$ cat src/rtl/mem_access_unit.sv
// mem_access_unit
//
// Single-outstanding memory access sequencer. A start pulse in idle latches a
// computed address, store data and direction, then issues one memory request
// and waits for mem_ready (bounded by TIMEOUT cycles). Completion is signalled
// by a one-cycle done pulse with error qualifying it.
//
// Optional feature: define MEM_ACCESS_ALIGN_CHECK_EN to reject accesses whose
// computed address is odd (done+error without a memory request).
//
// Ports
//   clock, reset_n            : system clock (rising edge), async active-low reset
//   start, op_write           : begin access (idle only), 1 = store / 0 = load
//   addr_sel, data_sel        : address source and store-data source selects
//   pc, sp_in, imm            : address operands
//   mary_data, shelley_data,
//   ra_data                   : register operands (address and store data)
//   mem_req, mem_we,
//   mem_addr, mem_wdata       : memory request side
//   mem_ready, mem_rdata      : memory completion and load data
//   busy, done, error,
//   rd_data                   : status and last successful load result
module mem_access_unit #(
  parameter int unsigned DATA_W  = 16,
  parameter int unsigned ADDR_W  = 16,
  parameter int unsigned IMM_W   = 7,
  parameter int unsigned SP_STEP = 2,
  parameter int unsigned TIMEOUT = 15
) (
  input  logic              clock,
  input  logic              reset_n,
  input  logic              start,
  input  logic              op_write,
  input  logic [2:0]        addr_sel,
  input  logic [1:0]        data_sel,
  input  logic [ADDR_W-1:0] pc,
  input  logic [ADDR_W-1:0] sp_in,
  input  logic [IMM_W-1:0]  imm,
  input  logic [DATA_W-1:0] mary_data,
  input  logic [DATA_W-1:0] shelley_data,
  input  logic [DATA_W-1:0] ra_data,
  output logic              mem_req,
  output logic              mem_we,
  output logic [ADDR_W-1:0] mem_addr,
  output logic [DATA_W-1:0] mem_wdata,
  input  logic              mem_ready,
  input  logic [DATA_W-1:0] mem_rdata,
  output logic              busy,
  output logic              done,
  output logic              error,
  output logic [DATA_W-1:0] rd_data
);

  localparam int unsigned CntW = 8;
  localparam logic [CntW-1:0] CntLast = CntW'(TIMEOUT - 1);

  typedef enum logic [1:0] {StIdle, StReq, StDone} state_e;

  state_e            state_q, state_d;
  logic [CntW-1:0]   cnt_q, cnt_d;
  logic              we_q, we_d;
  logic [ADDR_W-1:0] addr_q, addr_d;
  logic [DATA_W-1:0] wdata_q, wdata_d;
  logic [DATA_W-1:0] rd_data_q, rd_data_d;
  logic              mem_req_q, mem_req_d;
  logic              mem_we_q, mem_we_d;
  logic              busy_q, busy_d;
  logic              done_q, done_d;
  logic              error_q, error_d;

  // Address operand preparation; all sums wrap modulo 2^ADDR_W by width.
  logic [ADDR_W-1:0] imm_sext;
  logic [ADDR_W-1:0] calc_addr;
  logic              sel_legal;
  logic              addr_fault;
  logic [DATA_W-1:0] calc_wdata;

  assign imm_sext = ADDR_W'($signed(imm));

  always_comb begin
    calc_addr = '0;
    sel_legal = 1'b1;
    unique case (addr_sel)
      3'b000:  calc_addr = pc;
      3'b001:  calc_addr = imm_sext;
      3'b010:  calc_addr = mary_data[ADDR_W-1:0];
      3'b011:  calc_addr = shelley_data[ADDR_W-1:0];
      3'b100:  calc_addr = sp_in + ADDR_W'(SP_STEP);
      3'b101:  calc_addr = sp_in + (imm_sext << 2);
      default: sel_legal = 1'b0;
    endcase
  end

  always_comb begin
    calc_wdata = '0;
    unique case (data_sel)
      2'b00:   calc_wdata = mary_data;
      2'b01:   calc_wdata = shelley_data;
      2'b10:   calc_wdata = ra_data;
      default: calc_wdata = '0;
    endcase
  end

`ifdef MEM_ACCESS_ALIGN_CHECK_EN
  // Odd addresses are rejected before any memory request is made.
  assign addr_fault = sel_legal & calc_addr[0];
`else
  assign addr_fault = 1'b0;
`endif

  always_comb begin
    state_d   = state_q;
    cnt_d     = cnt_q;
    we_d      = we_q;
    addr_d    = addr_q;
    wdata_d   = wdata_q;
    rd_data_d = rd_data_q;
    mem_req_d = 1'b0;
    mem_we_d  = 1'b0;
    busy_d    = busy_q;
    done_d    = 1'b0;
    error_d   = 1'b0;

    unique case (state_q)
      StIdle: begin
        busy_d = 1'b0;
        if (start) begin
          busy_d = 1'b1;
          we_d   = op_write;
          if (!sel_legal) begin
            // Illegal select: nothing to latch, complete with error.
            state_d = StDone;
            done_d  = 1'b1;
            error_d = 1'b1;
          end else begin
            addr_d  = calc_addr;
            wdata_d = calc_wdata;
            if (addr_fault) begin
              state_d = StDone;
              done_d  = 1'b1;
              error_d = 1'b1;
            end else begin
              state_d   = StReq;
              cnt_d     = '0;
              mem_req_d = 1'b1;
              mem_we_d  = op_write;
            end
          end
        end
      end

      StReq: begin
        busy_d = 1'b1;
        if (mem_ready) begin
          // Ready wins over a coincident timeout.
          state_d = StDone;
          done_d  = 1'b1;
          if (!we_q) begin
            rd_data_d = mem_rdata;
          end
        end else if (cnt_q == CntLast) begin
          state_d = StDone;
          done_d  = 1'b1;
          error_d = 1'b1;
        end else begin
          cnt_d     = cnt_q + 1'b1;
          mem_req_d = 1'b1;
          mem_we_d  = we_q;
        end
      end

      StDone: begin
        state_d = StIdle;
        busy_d  = 1'b0;
      end

      default: begin
        state_d = StIdle;
        busy_d  = 1'b0;
      end
    endcase
  end

  always_ff @(posedge clock or negedge reset_n) begin
    if (!reset_n) begin
      state_q   <= StIdle;
      cnt_q     <= '0;
      we_q      <= 1'b0;
      addr_q    <= '0;
      wdata_q   <= '0;
      rd_data_q <= '0;
      mem_req_q <= 1'b0;
      mem_we_q  <= 1'b0;
      busy_q    <= 1'b0;
      done_q    <= 1'b0;
      error_q   <= 1'b0;
    end else begin
      state_q   <= state_d;
      cnt_q     <= cnt_d;
      we_q      <= we_d;
      addr_q    <= addr_d;
      wdata_q   <= wdata_d;
      rd_data_q <= rd_data_d;
      mem_req_q <= mem_req_d;
      mem_we_q  <= mem_we_d;
      busy_q    <= busy_d;
      done_q    <= done_d;
      error_q   <= error_d;
    end
  end

  assign mem_req   = mem_req_q;
  assign mem_we    = mem_we_q;
  assign mem_addr  = addr_q;
  assign mem_wdata = wdata_q;
  assign busy      = busy_q;
  assign done      = done_q;
  assign error     = error_q;
  assign rd_data   = rd_data_q;

endmodule

$ cat config.mk
export PLATFORM = asap7
export DESIGN_NAME = mem_access_unit
export DESIGN_NICKNAME = d
export VERILOG_FILES = /design/src/rtl/mem_access_unit.sv
export SDC_FILE = /design/constraint.sdc
export NUM_CORES = 1
export LEC_CHECK = 0
export ABC_AREA = 1
export BUFFER_PORTS_ARGS = -buffer_cell BUFx2_ASAP7_75t_R
export CAP_MARGIN = 0
export CORE_ASPECT_RATIO = 1.25
export CORE_MARGIN = 3
export CORE_UTILIZATION = 50
export CORNER = WC
export CTS_BUF_LIST = BUFx4_ASAP7_75t_R
export CTS_CLUSTER_DIAMETER = 10
export DETAILED_ROUTE_END_ITERATION = 10
export GPL_TIMING_DRIVEN = 0
export PLACE_DENSITY = 0.78
export SLEW_MARGIN = 5
export SYNTH_ARGS = -nofsm -noshare
export SYNTH_HDL_FRONTEND = slang
export SYNTH_SLANG_ARGS = --single-unit
$ cat constraint.sdc
# times in ps, capacitances in fF
create_clock -name clock -period 460 [get_ports clock]
set_input_delay 0 -clock clock [delete_from_list [all_inputs] [get_ports clock]]
set_output_delay 0 -clock clock [all_outputs]
set_load 2 [all_outputs]
Word-level counts from Yosys, hierarchy flattened. Index checks and enable logic that the tools add are counted. W data, S select, Z words.

Register bits after elaboration: 64. Input bits: 113. Output and inout port bits: 53. Word-level logic and storage cells: 71.

Add/sub/neg operators: 3. Eq/ne operators: 14. Multiplexer cells: 32. Bitwise logic cells: 1. Reductions and logical operators: 10.

Operators by type and width (count): $pmux W16 S6 (1); $pmux W16 S3 (1); $mux W8 (4); $add A16 B16 Y16 (1); $add A16 B2 Y16 const B (1); $pmux W8 S2 (1); $mux W1 (15); $pmux W1 S2 (5); $add A8 B1 Y8 const B (1); $eq A8 B4 Y1 const B (1); $mux W2 (4); $ne A2 B2 Y1 const B (4); $eq A3 B2 Y1 const B (2); $eq A3 B3 Y1 const B (2); $reduce_and A3 Y1 (2); $reduce_or A6 Y1 (1); $reduce_and A5 Y1 (1); $eq A2 B1 Y1 const B (2); $logic_not A2 Y1 (2); $pmux W2 S2 (1); $reduce_and A2 Y1 (2); $eq A3 B1 Y1 const B (1); $logic_not A3 Y1 (1); $ne A3 B3 Y1 const B (1); other kinds (3) (3).

Depth between registers and ports, before layout. Gate-level depths: netlist of the first run.

Word-level depth: 6. Depth in mapped cells: 10.

Worst setup path after synthesis of the first run. No wires, ideal clock.

Kind: register -> register. From: register cnt_q[0]. To: register cnt_q[7]. Library setup time: 37.7 ps. Data arrival time: 368.5 ps. Slack: 53.8 ps. Stages on the path, launching flop included: 8. Path buffers: 0. Clock period less this slack: 406.2 ps. Path through: DFFASRHQNx1 -> NOR2x1 -> AND3x1 -> AND3x1 -> NAND2x1 -> XOR2x2 -> NAND2x1 -> OAI21x1.

Word-level cells in the longest chain between the ends: 4.

Ends and longest elaborated chain: from (decl) (line 60) `logic [CntW-1:0] cnt_q, cnt_d;`; from (signal assigned) (line 199) `cnt_q <= cnt_d;`; $add A8 B1 Y8 (line 166) `cnt_d = cnt_q + 1'b1;`; $mux W8 (line 161) `end else if (cnt_q == CntLast) begin`; $mux W8 (line 154) `if (mem_ready) begin`; $pmux W8 S2 (line 124) `unique case (state_q)`.

Several ways; a longest one is shown, not always the timed one. The select of a mux whose other input is x is not followed. A chain may end at the register's enable or synchronous reset.

Worst setup path after layout of the first run.
From: register state_q[0]. To: register addr_q[2], in the netlist mem_addr[2].

Word-level cells in the longest chain between the ends: 2.

Ends and longest elaborated chain: from (decl) (line 59) `state_e state_q, state_d;`; from (signal assigned) (line 186) `state_q <= StIdle;`; from (signal assigned) (line 198) `state_q <= state_d;`; $logic_not A2 Y1 (line 124); $reduce_and A3 Y1 (no line); to (signal assigned) (line 201) `addr_q <= addr_d;`; to (decl) (line 62) `logic [ADDR_W-1:0] addr_q, addr_d;`.

Every way passes these cells.

==> metrics.yaml, run 1 <==
run_status:
  status: "completed"
route:
  remaining_drc_errors: 0
  wirelength_um: 2330
  dr.pass1.iters: 4
  top_layer: "M5"
  wl_m3_um: 1120
  num_vias: 6919
  ant_nets: 0
  detail_route.wl_per_cell_um: 2.11
  vias_per_cell: 6.26
  drt_iter0_drc: 117
  wl_m2_um: 669
  dr_wl_m4_um: 287
grt:
  globalRoute.totalOverflow: 0
  grtUsageTotal_pct: 8.40
  grt_pass1_wl_um: 3570
  grt_max_degree: 30
  first_global_vias: 6895
synth:
  ys_ff_latch: 64
  yosysTopAreaCellShare_pct: 32.8
  yosysSeqAreaShare_pct: 32.8
  synth_flop_cell: "DFFASRHQNx1"
  synth_area_per_cell_um2: 0.124
  synth_area_um2: 74.0
  ys_types: 36
  yosys_warnings: 1
  synthTopCellsByCount: "INVx1, NOR2x1, AO21x1, DFFASRHQNx1, AOI21x1"
  yosys.cell_count.top_type: "INVx1"
  synth_top_area_cell: "DFFASRHQNx1"
  syn_inst: 598
  async_reset_ff_share_pct: 100
  synth_area_leaders: "DFFASRHQNx1, NOR2x1, AO21x1"
timing:
  max_slew_margin_pct: 61.9
  fin_ws_ps: 22.4
  maxSlewViolCount: 0
  final_hold_viol_count: 0
  min_period_ps: 438
  rsz0062_at_grt: "no"
  worst_pin_slew_ps: 122
  period_share_pct: 95.1
  setup_viol: 0
  skew_ps: 6.65
  final.setup.tns_ps: 0
  max_freq_mhz: 2290
floorplan:
  die_area_um2: 331
  die_w_um: 16.9
  core-area_um2: 144
  die_height_um: 19.6
  ios: 166
  floorplan.initialDensity_pct: 51.5
  fp-row-count: 49
layout:
  syn_to_final_growth_pct: 42.8
  final_cells: 1105
  antenna_cells: 0
  fin_nets: 1116
  seqCellArea_um2: 24.3
  fin_area_um2: 106
  layout-drive-gt1-share_pct: 43.8
  multi_input_area_um2: 42.3
  n_fill_cell: 744
setup_path:
  worstPathCellList: "AND3x1 -> AND2x4 -> INVx3 -> AO21x1 -> AOI221x1 -> BUFx2 -> AOI22x1 -> BUFx2"
  cp.arrival_ps: 501
  cpMaxStageDelayCell: "DFFASRHQNx1"
  cp_num_buf_inv: 3
  critical-path-max-stage-delay_ps: 102
  required_ps: 524
  path_delay_family: "simple AND/OR/NAND/NOR gates"
  endpoint_kind: "flop"
  path_max_fanout: 10
  critPathLaunchType: "flop"
  crit_top_cell: "BUFx2"
  critical_path_class: "reg2reg"
clock_tree:
  cts_sinks: 64
  clock-root-buffer: "BUFx4"
  cts_max_level: 3
  path_clk_slew_ps: 33
  cts.path.max_buffers: 2
  cts_made_buffers: 9
  cts_tree: "done"
  clkLatencyLatePin_ps: 92
placed_design:
  gp_congestion: 0.612
  portBuffers: 160
  dp.final_hpwl_um: 1900
  placedCellCount: 921
  dp_slack_ps: 30.7
  post_dp_cell_area_um2: 91.9
pwr:
  power_switching_uw: 257
  vdd_drop_max_mv: 4.45
  p_sw_share_pct: 39.3
  leakagePower_nw: 1080
  p_seq_share_pct: 34.0
  internal_power_uw: 397
  p_clk_share_pct: 13.0
  combPwrFrac_pct: 53.0
  cellPowerDensity_nw_per_um2: 6200
hold_path:
  min_path_type: "in2reg"
job:
  drv_cap: 0
## worst paths after layout
check                        startpoint      endpoint  slack (ps)  cells past startpoint
max                          state_q[0]   mem_addr[2]          22                      8
min                        mary_data[7]  mem_wdata[7]           2                      4
max reg2reg                  state_q[0]   mem_addr[2]          22                      8
min reg2reg                 mem_addr[7]   mem_addr[7]          93                      1
max in group asynchronous       reset_n   rd_data[13]         343                      6
min in group asynchronous       reset_n          done           4                      5
## layout make-up
cell class,count,area share (%)
multi-input combinational,397,40.0
timing repair buffer,330,23.2
sequential,64,23.0
inverter,109,4.58
tap,98,2.71
tie,64,2.65
buffer,27,2.46
clock buffer,9,0.870
clock inverter,7,0.552
## sequential cells by signal (all words and copies together) (netlist names)
| register | count |
|---|---|
| cnt_q | 8 |
| state_q | 2 |
| mem_addr | 16 |
| mem_req | 1 |
| rd_data | 16 |
| mem_we | 1 |
| we_q | 1 |
| mem_wdata | 16 |
| done | 1 |
| error | 1 |
| busy | 1 |
## repair_timing
item,CTS,global route
setup buffers,0,0
hold endpoints to repair,117,0
hold buffers,168,0
setup endpoints to repair,0,1
resized for setup,0,1
## placed cells by master, fill, tap and decap left out, types with 6 or more instances in the layout
| master | n |
|---|---|
| BUFx2 | 343 |
| BUFx4 | 9 |
| AOI21x1 | 45 |
| AOI22x1 | 7 |
| AOI211x1 | 8 |
| OAI21x1 | 20 |
| OR3x1 | 8 |
| AO21x1 | 69 |
| INVx1 | 105 |
| AND2x2 | 25 |
| OA21x2 | 11 |
| NAND2x1 | 33 |
| TIEHIx1 | 64 |
| AND3x1 | 23 |
| DFFASRHQNx1 | 64 |
| BUFx3 | 6 |
| XNOR2x2 | 10 |
| AO22x1 | 26 |
| NOR2x1 | 70 |
## cell families after synthesis
group	synth area share, %
compound gates	30.1
simple gates	23.0
other cells	0.0591
xor+xnor	3.74
flops	32.8
fa+ha+maj	0.276
buf+inv	10.0
## tightest hold or removal path, stage by stage
cell and delay, ps:
BUFx2 24, AO22x1 34, AO21x1 28, AO21x1 31
## metrics by stage
stage / util, % / total power [mW] / hold WS [ps]
2_1_floorplan: - / 0.420 / -28.2
3_3_place_gp: 63.6 / 0.515 / 36.9
3_5_place_dp: 64.0 / 0.521 / 10.1
4_1_cts: 73.6 / 0.656 / 0.217
5_1_grt: 73.6 / 0.683 / 0.942
6_report: 73.6 / 0.655 / 1.65
## power by group through the flow
stage	logic (mW)	clock network [mW]	registers [mW]
after global placement	0.291	0	0.224
after floorplan	0.199	0	0.221
final	0.347	0.0851	0.223
after global routing	0.368	0.0894	0.225
after detailed placement	0.296	0	0.225
after CTS	0.348	0.0860	0.222
## routing by layer
metal	GRT usage [%]	up-vias
M1	-	2703
M2	15.0	3626
M3	17.1	449
M4	3.34	141
M5	5.66	0
M6	0	0
M7	0	-
No activity file was read; power rests on OpenSTA's default activity.
==> inputs of run 2 (changes only) <==
CORE_UTILIZATION = 49   (was 50)
PLACE_DENSITY = 0.76   (was 0.78)
==> run 2 against run 1 <==
  * Sequential cell count stayed put
  * Critical path type unchanged
  * Wire length rose by 1.2%
  * Sequential power about the same
==> metrics.yaml, run 2 (synthesis gave the netlist of run 1 again) <==
timing:
  skew_ps: 6.34
  setup_viol: 0
  whs_ps: 2.36
  min_period_ps: 446
  rsz0062_at_grt: "no"
  max_freq_mhz: 2240
  fin_ws_ps: 13.6
  maxSlewViolCount: 0
  period_share_pct: 97.0
  worst_pin_slew_ps: 125
  final.setup.tns_ps: 0
  max_slew_margin_pct: 61.0
  final_hold_viol_count: 0
pwr:
  leakagePower_nw: 1070
  p_sw_share_pct: 39.2
  combPwrFrac_pct: 53.0
  power_switching_uw: 256
  internal_power_uw: 396
  vdd_drop_max_mv: 4.69
  p_seq_share_pct: 34.2
  p_clk_share_pct: 12.8
  cellPowerDensity_nw_per_um2: 6190
setup_path:
  rr_startpoint: "state_q[0]"
  cp.arrival_ps: 509
  required_ps: 523
  reg2regPathDepth: 8
  r2r-end: "mem_addr[2]"
  critPathLaunchType: "flop"
  endpoint_kind: "flop"
  rrSetupSlack_ps: 14
  path_max_fanout: 10
  critical_path_class: "reg2reg"
layout:
  syn_to_final_growth_pct: 42.4
  final_common_cell: "BUFx2"
  fin_nets: 1113
  layout-drive-gt1-share_pct: 43.6
  final_cell_mix: "BUFx2, INVx1, NOR2x1"
  n_fill_cell: 732
  antenna_cells: 0
  fin_area_um2: 105
clock_tree:
  clkLatencyLatePin_ps: 91
  cts.path.max_buffers: 2
  clock-root-buffer: "BUFx4"
  cts_tree: "done"
  cts_setup_buffers: 0
  cts_sinks: 64
  path_clk_slew_ps: 34
  cts_max_level: 3
  cts_made_buffers: 9
grt:
  grtUsageTotal_pct: 8.38
  first_global_vias: 6833
  globalRoute.totalOverflow: 0
  grt_pass1_wl_um: 3580
  grt_max_degree: 28
route:
  wl_m2_um: 696
  wl_m3_um: 1160
  detail_route.wl_per_cell_um: 2.14
  remaining_drc_errors: 0
  num_vias: 7074
  dr_wl_m4_um: 258
  dr.pass1.iters: 4
  ant_nets: 0
  top_layer: "M7"
  vias_per_cell: 6.42
  wirelength_um: 2360
  drt_iter0_drc: 183
floorplan:
  ios: 166
  core-area_um2: 145
  fp-row-count: 49
  die_height_um: 19.7
  floorplan.initialDensity_pct: 51.0
  die_w_um: 17.0
  die_area_um2: 335
run_status:
  status: "completed"
hold_path:
  hp-start: "addr_sel[0]"
  hold-path-cell-count: 5
  worstHoldEndpoint: "mem_addr[12]"
  min_path_type: "in2reg"
placed_design:
  portBuffers: 160
  dp.final_hpwl_um: 1900
  dp_slack_ps: 27.7
  post_dp_cell_area_um2: 91.9
  gp_congestion: 0.600
job:
  drv_cap: 0
[run 2: changes by cell type in the layout (fill, tap and decap cells not counted), sizes merged]
| cell | delta |
|---|---|
| BUF | -3 |
[run 2: how the worst max path moves through the flow]
stage,start,end,depth (start not counted)
after floorplan,cnt_q[0],cnt_q[7],7
after global placement,cnt_q[0],cnt_q[7],7
after detailed placement,cnt_q[0],cnt_q[7],7
after CTS,cnt_q[0],cnt_q[7],7
after global routing,state_q[0],mem_addr[2],8
final,state_q[0],mem_addr[2],8
[run 2: area by class of cell]
type,count,area (µm²),area share (%)
Buffer,27,2.60,2.46
Clock buffer,9,0.919,0.871
Clock inverter,7,0.583,0.553
Inverter,109,4.83,4.58
Multi-Input combinational cell,397,42.3,40.1
Sequential cell,64,24.3,23.0
Tap cell,98,2.86,2.71
Tie cell,64,2.80,2.66
Timing Repair Buffer,327,24.3,23.0
[run 2: repair_timing]
item | 4_1_cts | 5_1_grt
hold buffers | 165 | 0
resized for setup | 0 | 0
setup endpoints to repair | 0 | 0
endpoints found under the hold margin | 117 | 0
[run 2: power groups by stage]
stage	clock network, mW	registers [mW]	logic (mW)
6_report	0.0834	0.223	0.346
5_1_grt	0.0888	0.226	0.365
4_1_cts	0.0843	0.222	0.346
3_5_place_dp	0	0.225	0.296
3_3_place_gp	0	0.224	0.291
2_1_floorplan	0	0.221	0.199
[run 2: worst max-delay path, stage by stage, from the launching register on]
cell         delay (ps)
DFFASRHQNx1         102
AND3x1               54
AND2x4               54
INVx2                51
AO21x1               41
AOI221x1             21
BUFx2                39
AOI22x1              20
BUFx2                33
[run 2: metal layers]
metal	GRT usage, %	up-vias
M7	0.186	-
M6	0	2
M5	5.16	2
M4	2.52	140
M3	17.6	499
M2	15.3	3734
M1	-	2697
[run 2: metrics by stage]
stage,utilization [%],power (mW),instances
after floorplan,-,0.420,661
after global placement,62.9,0.516,919
after detailed placement,63.3,0.521,921
after CTS,72.7,0.653,1102
after global routing,72.7,0.680,1102
final,72.7,0.653,1102
==> inputs of run 3 (changes only) <==
GPL_TIMING_DRIVEN = unset   (was 0)
==> run 3 against run 2 <==
  * The run now ends with negative hold slack unresolved
  * Core utilization down 1.6 points
  * Non-clock buffer count down 19
  * Worst setup slack better by 1.7 ps
==> metrics.yaml, run 3 (synthesis gave the netlist of run 1 again) <==
clock_tree:
  path_clk_slew_ps: 36
  cts_sinks: 64
  clkLatencyLatePin_ps: 92
  cts.path.max_buffers: 2
  cts_made_buffers: 9
  cts_tree: "done"
  cts_max_level: 3
  clock-root-buffer: "BUFx4"
  cts_setup_buffers: 0
layout:
  n_fill_cell: 745
  multi_input_area_um2: 42.3
  final_cell_mix: "BUFx2, INVx1, NOR2x1"
  fin_area_um2: 103
  antenna_cells: 0
  seqCellArea_um2: 24.3
  syn_to_final_growth_pct: 39.4
  final_cells: 1083
  final_common_cell: "BUFx2"
  layout-drive-gt1-share_pct: 42.5
  final_core_util_pct: 71.1
  fin_nets: 1094
timing:
  max_freq_mhz: 2250
  maxSlewViolCount: 0
  max_slew_margin_pct: 41.4
  final.setup.tns_ps: 0
  setup_viol: 0
  min_period_ps: 445
  rsz0062_at_grt: "no"
  skew_ps: 5.87
  fin_ws_ps: 15.3
  worst_pin_slew_ps: 188
  whs_ps: -1.14
  final_hold_viol_count: 2
  period_share_pct: 96.7
setup_path:
  reg2regPathDepth: 8
  required_ps: 523
  critical_path_class: "reg2reg"
  rrSetupSlack_ps: 15
  path_max_fanout: 10
  cp.arrival_ps: 508
  endpoint_kind: "flop"
  rr_startpoint: "state_q[0]"
  critPathLaunchType: "flop"
  r2r-end: "mem_addr[2]"
floorplan:
  die_w_um: 17.0
  floorplan.initialDensity_pct: 51.0
  core-area_um2: 145
  die_area_um2: 335
  die_height_um: 19.7
  fp-row-count: 49
  ios: 166
placed_design:
  gp_congestion: 0.620
  dp.final_hpwl_um: 1820
  portBuffers: 165
  post_dp_cell_area_um2: 89.8
  placedCellCount: 906
  dp_slack_ps: 33.6
route:
  drt_iter0_drc: 105
  dr.pass1.iters: 4
  remaining_drc_errors: 0
  vias_per_cell: 6.36
  ant_nets: 0
  detail_route.wl_per_cell_um: 2.14
  wirelength_um: 2310
  num_vias: 6884
pwr:
  vdd_drop_max_mv: 4.56
  leakagePower_nw: 1020
  cellPowerDensity_nw_per_um2: 6240
grt:
  grt_pass1_wl_um: 3510
  grt_max_degree: 50
  grtUsageTotal_pct: 8.19
  globalRoute.totalOverflow: 0
  first_global_vias: 6681
hold_path:
  min_path_type: "in2async"
run_status:
  violations: "negative hold slack"
  status: "finished, violations left"
job:
  drv_cap: 0
[run 3: cell types whose count changed in the layout (fill, tap and decap cells not counted), sizes merged]
cell	before	now
BUF	363	344
[run 3: what timing repair did]
action,CTS,global route
setup endpoints to repair,0,1
hold endpoints to repair,102,0
hold buffers,161,0
[run 3: metrics by stage]
step,total power [mW],hold slack [ps]
after floorplan,0.420,-28.2
after global placement,0.511,36.6
after detailed placement,0.516,36.8
after CTS,0.643,0.614
after global routing,0.670,2.58
final,0.643,-1.14
[run 3: cell type report]
class | count | area share [%]
Tap cell | 98 | 2.77
Clock buffer | 9 | 0.891
Clock inverter | 7 | 0.566
Inverter | 109 | 4.69
Timing Repair Buffer | 335 | 23.9
Sequential cell | 64 | 23.5
Tie cell | 64 | 2.71
Multi-Input combinational cell | 397 | 41.0
[run 3: worst max-delay path, stage by stage, from the launching register on]
cell	delay, ps
DFFASRHQNx1	102
AND3x1	54
AND2x4	56
INVx3	40
AO21x1	37
AOI221x1	22
BUFx2	45
AOI22x1	21
BUFx2	32
[run 3: metal layers]
| layer | routed length, µm | vias up | GRT usage (%) |
|---|---|---|---|
| M7 | 0 | - | 0 |
| M4 | 265 | 132 | 2.84 |
| M6 | 0 | 0 | 0 |
| M5 | 238 | 0 | 5.16 |
| M2 | 677 | 3606 | 15.1 |
| M3 | 1130 | 489 | 16.8 |
| M1 | - | 2657 | - |
[run 3: power breakdown]
group          total [mW]  internal, mW  switching (mW)  leakage [nW]
registers           0.223         0.190          0.0327           146
logic               0.335         0.164           0.171           850
clock network      0.0853        0.0334          0.0519          24.0
total               0.643         0.387           0.255          1020
[run 3: worst max path at each step]
stage / from / to / cells after the start
after detailed placement: cnt_q[0] / cnt_q[7] / 7
after global routing: state_q[0] / mem_addr[2] / 8
final: state_q[0] / mem_addr[2] / 8
after floorplan: cnt_q[0] / cnt_q[7] / 7
after global placement: cnt_q[0] / cnt_q[7] / 7
after CTS: state_q[0] / mem_addr[2] / 8
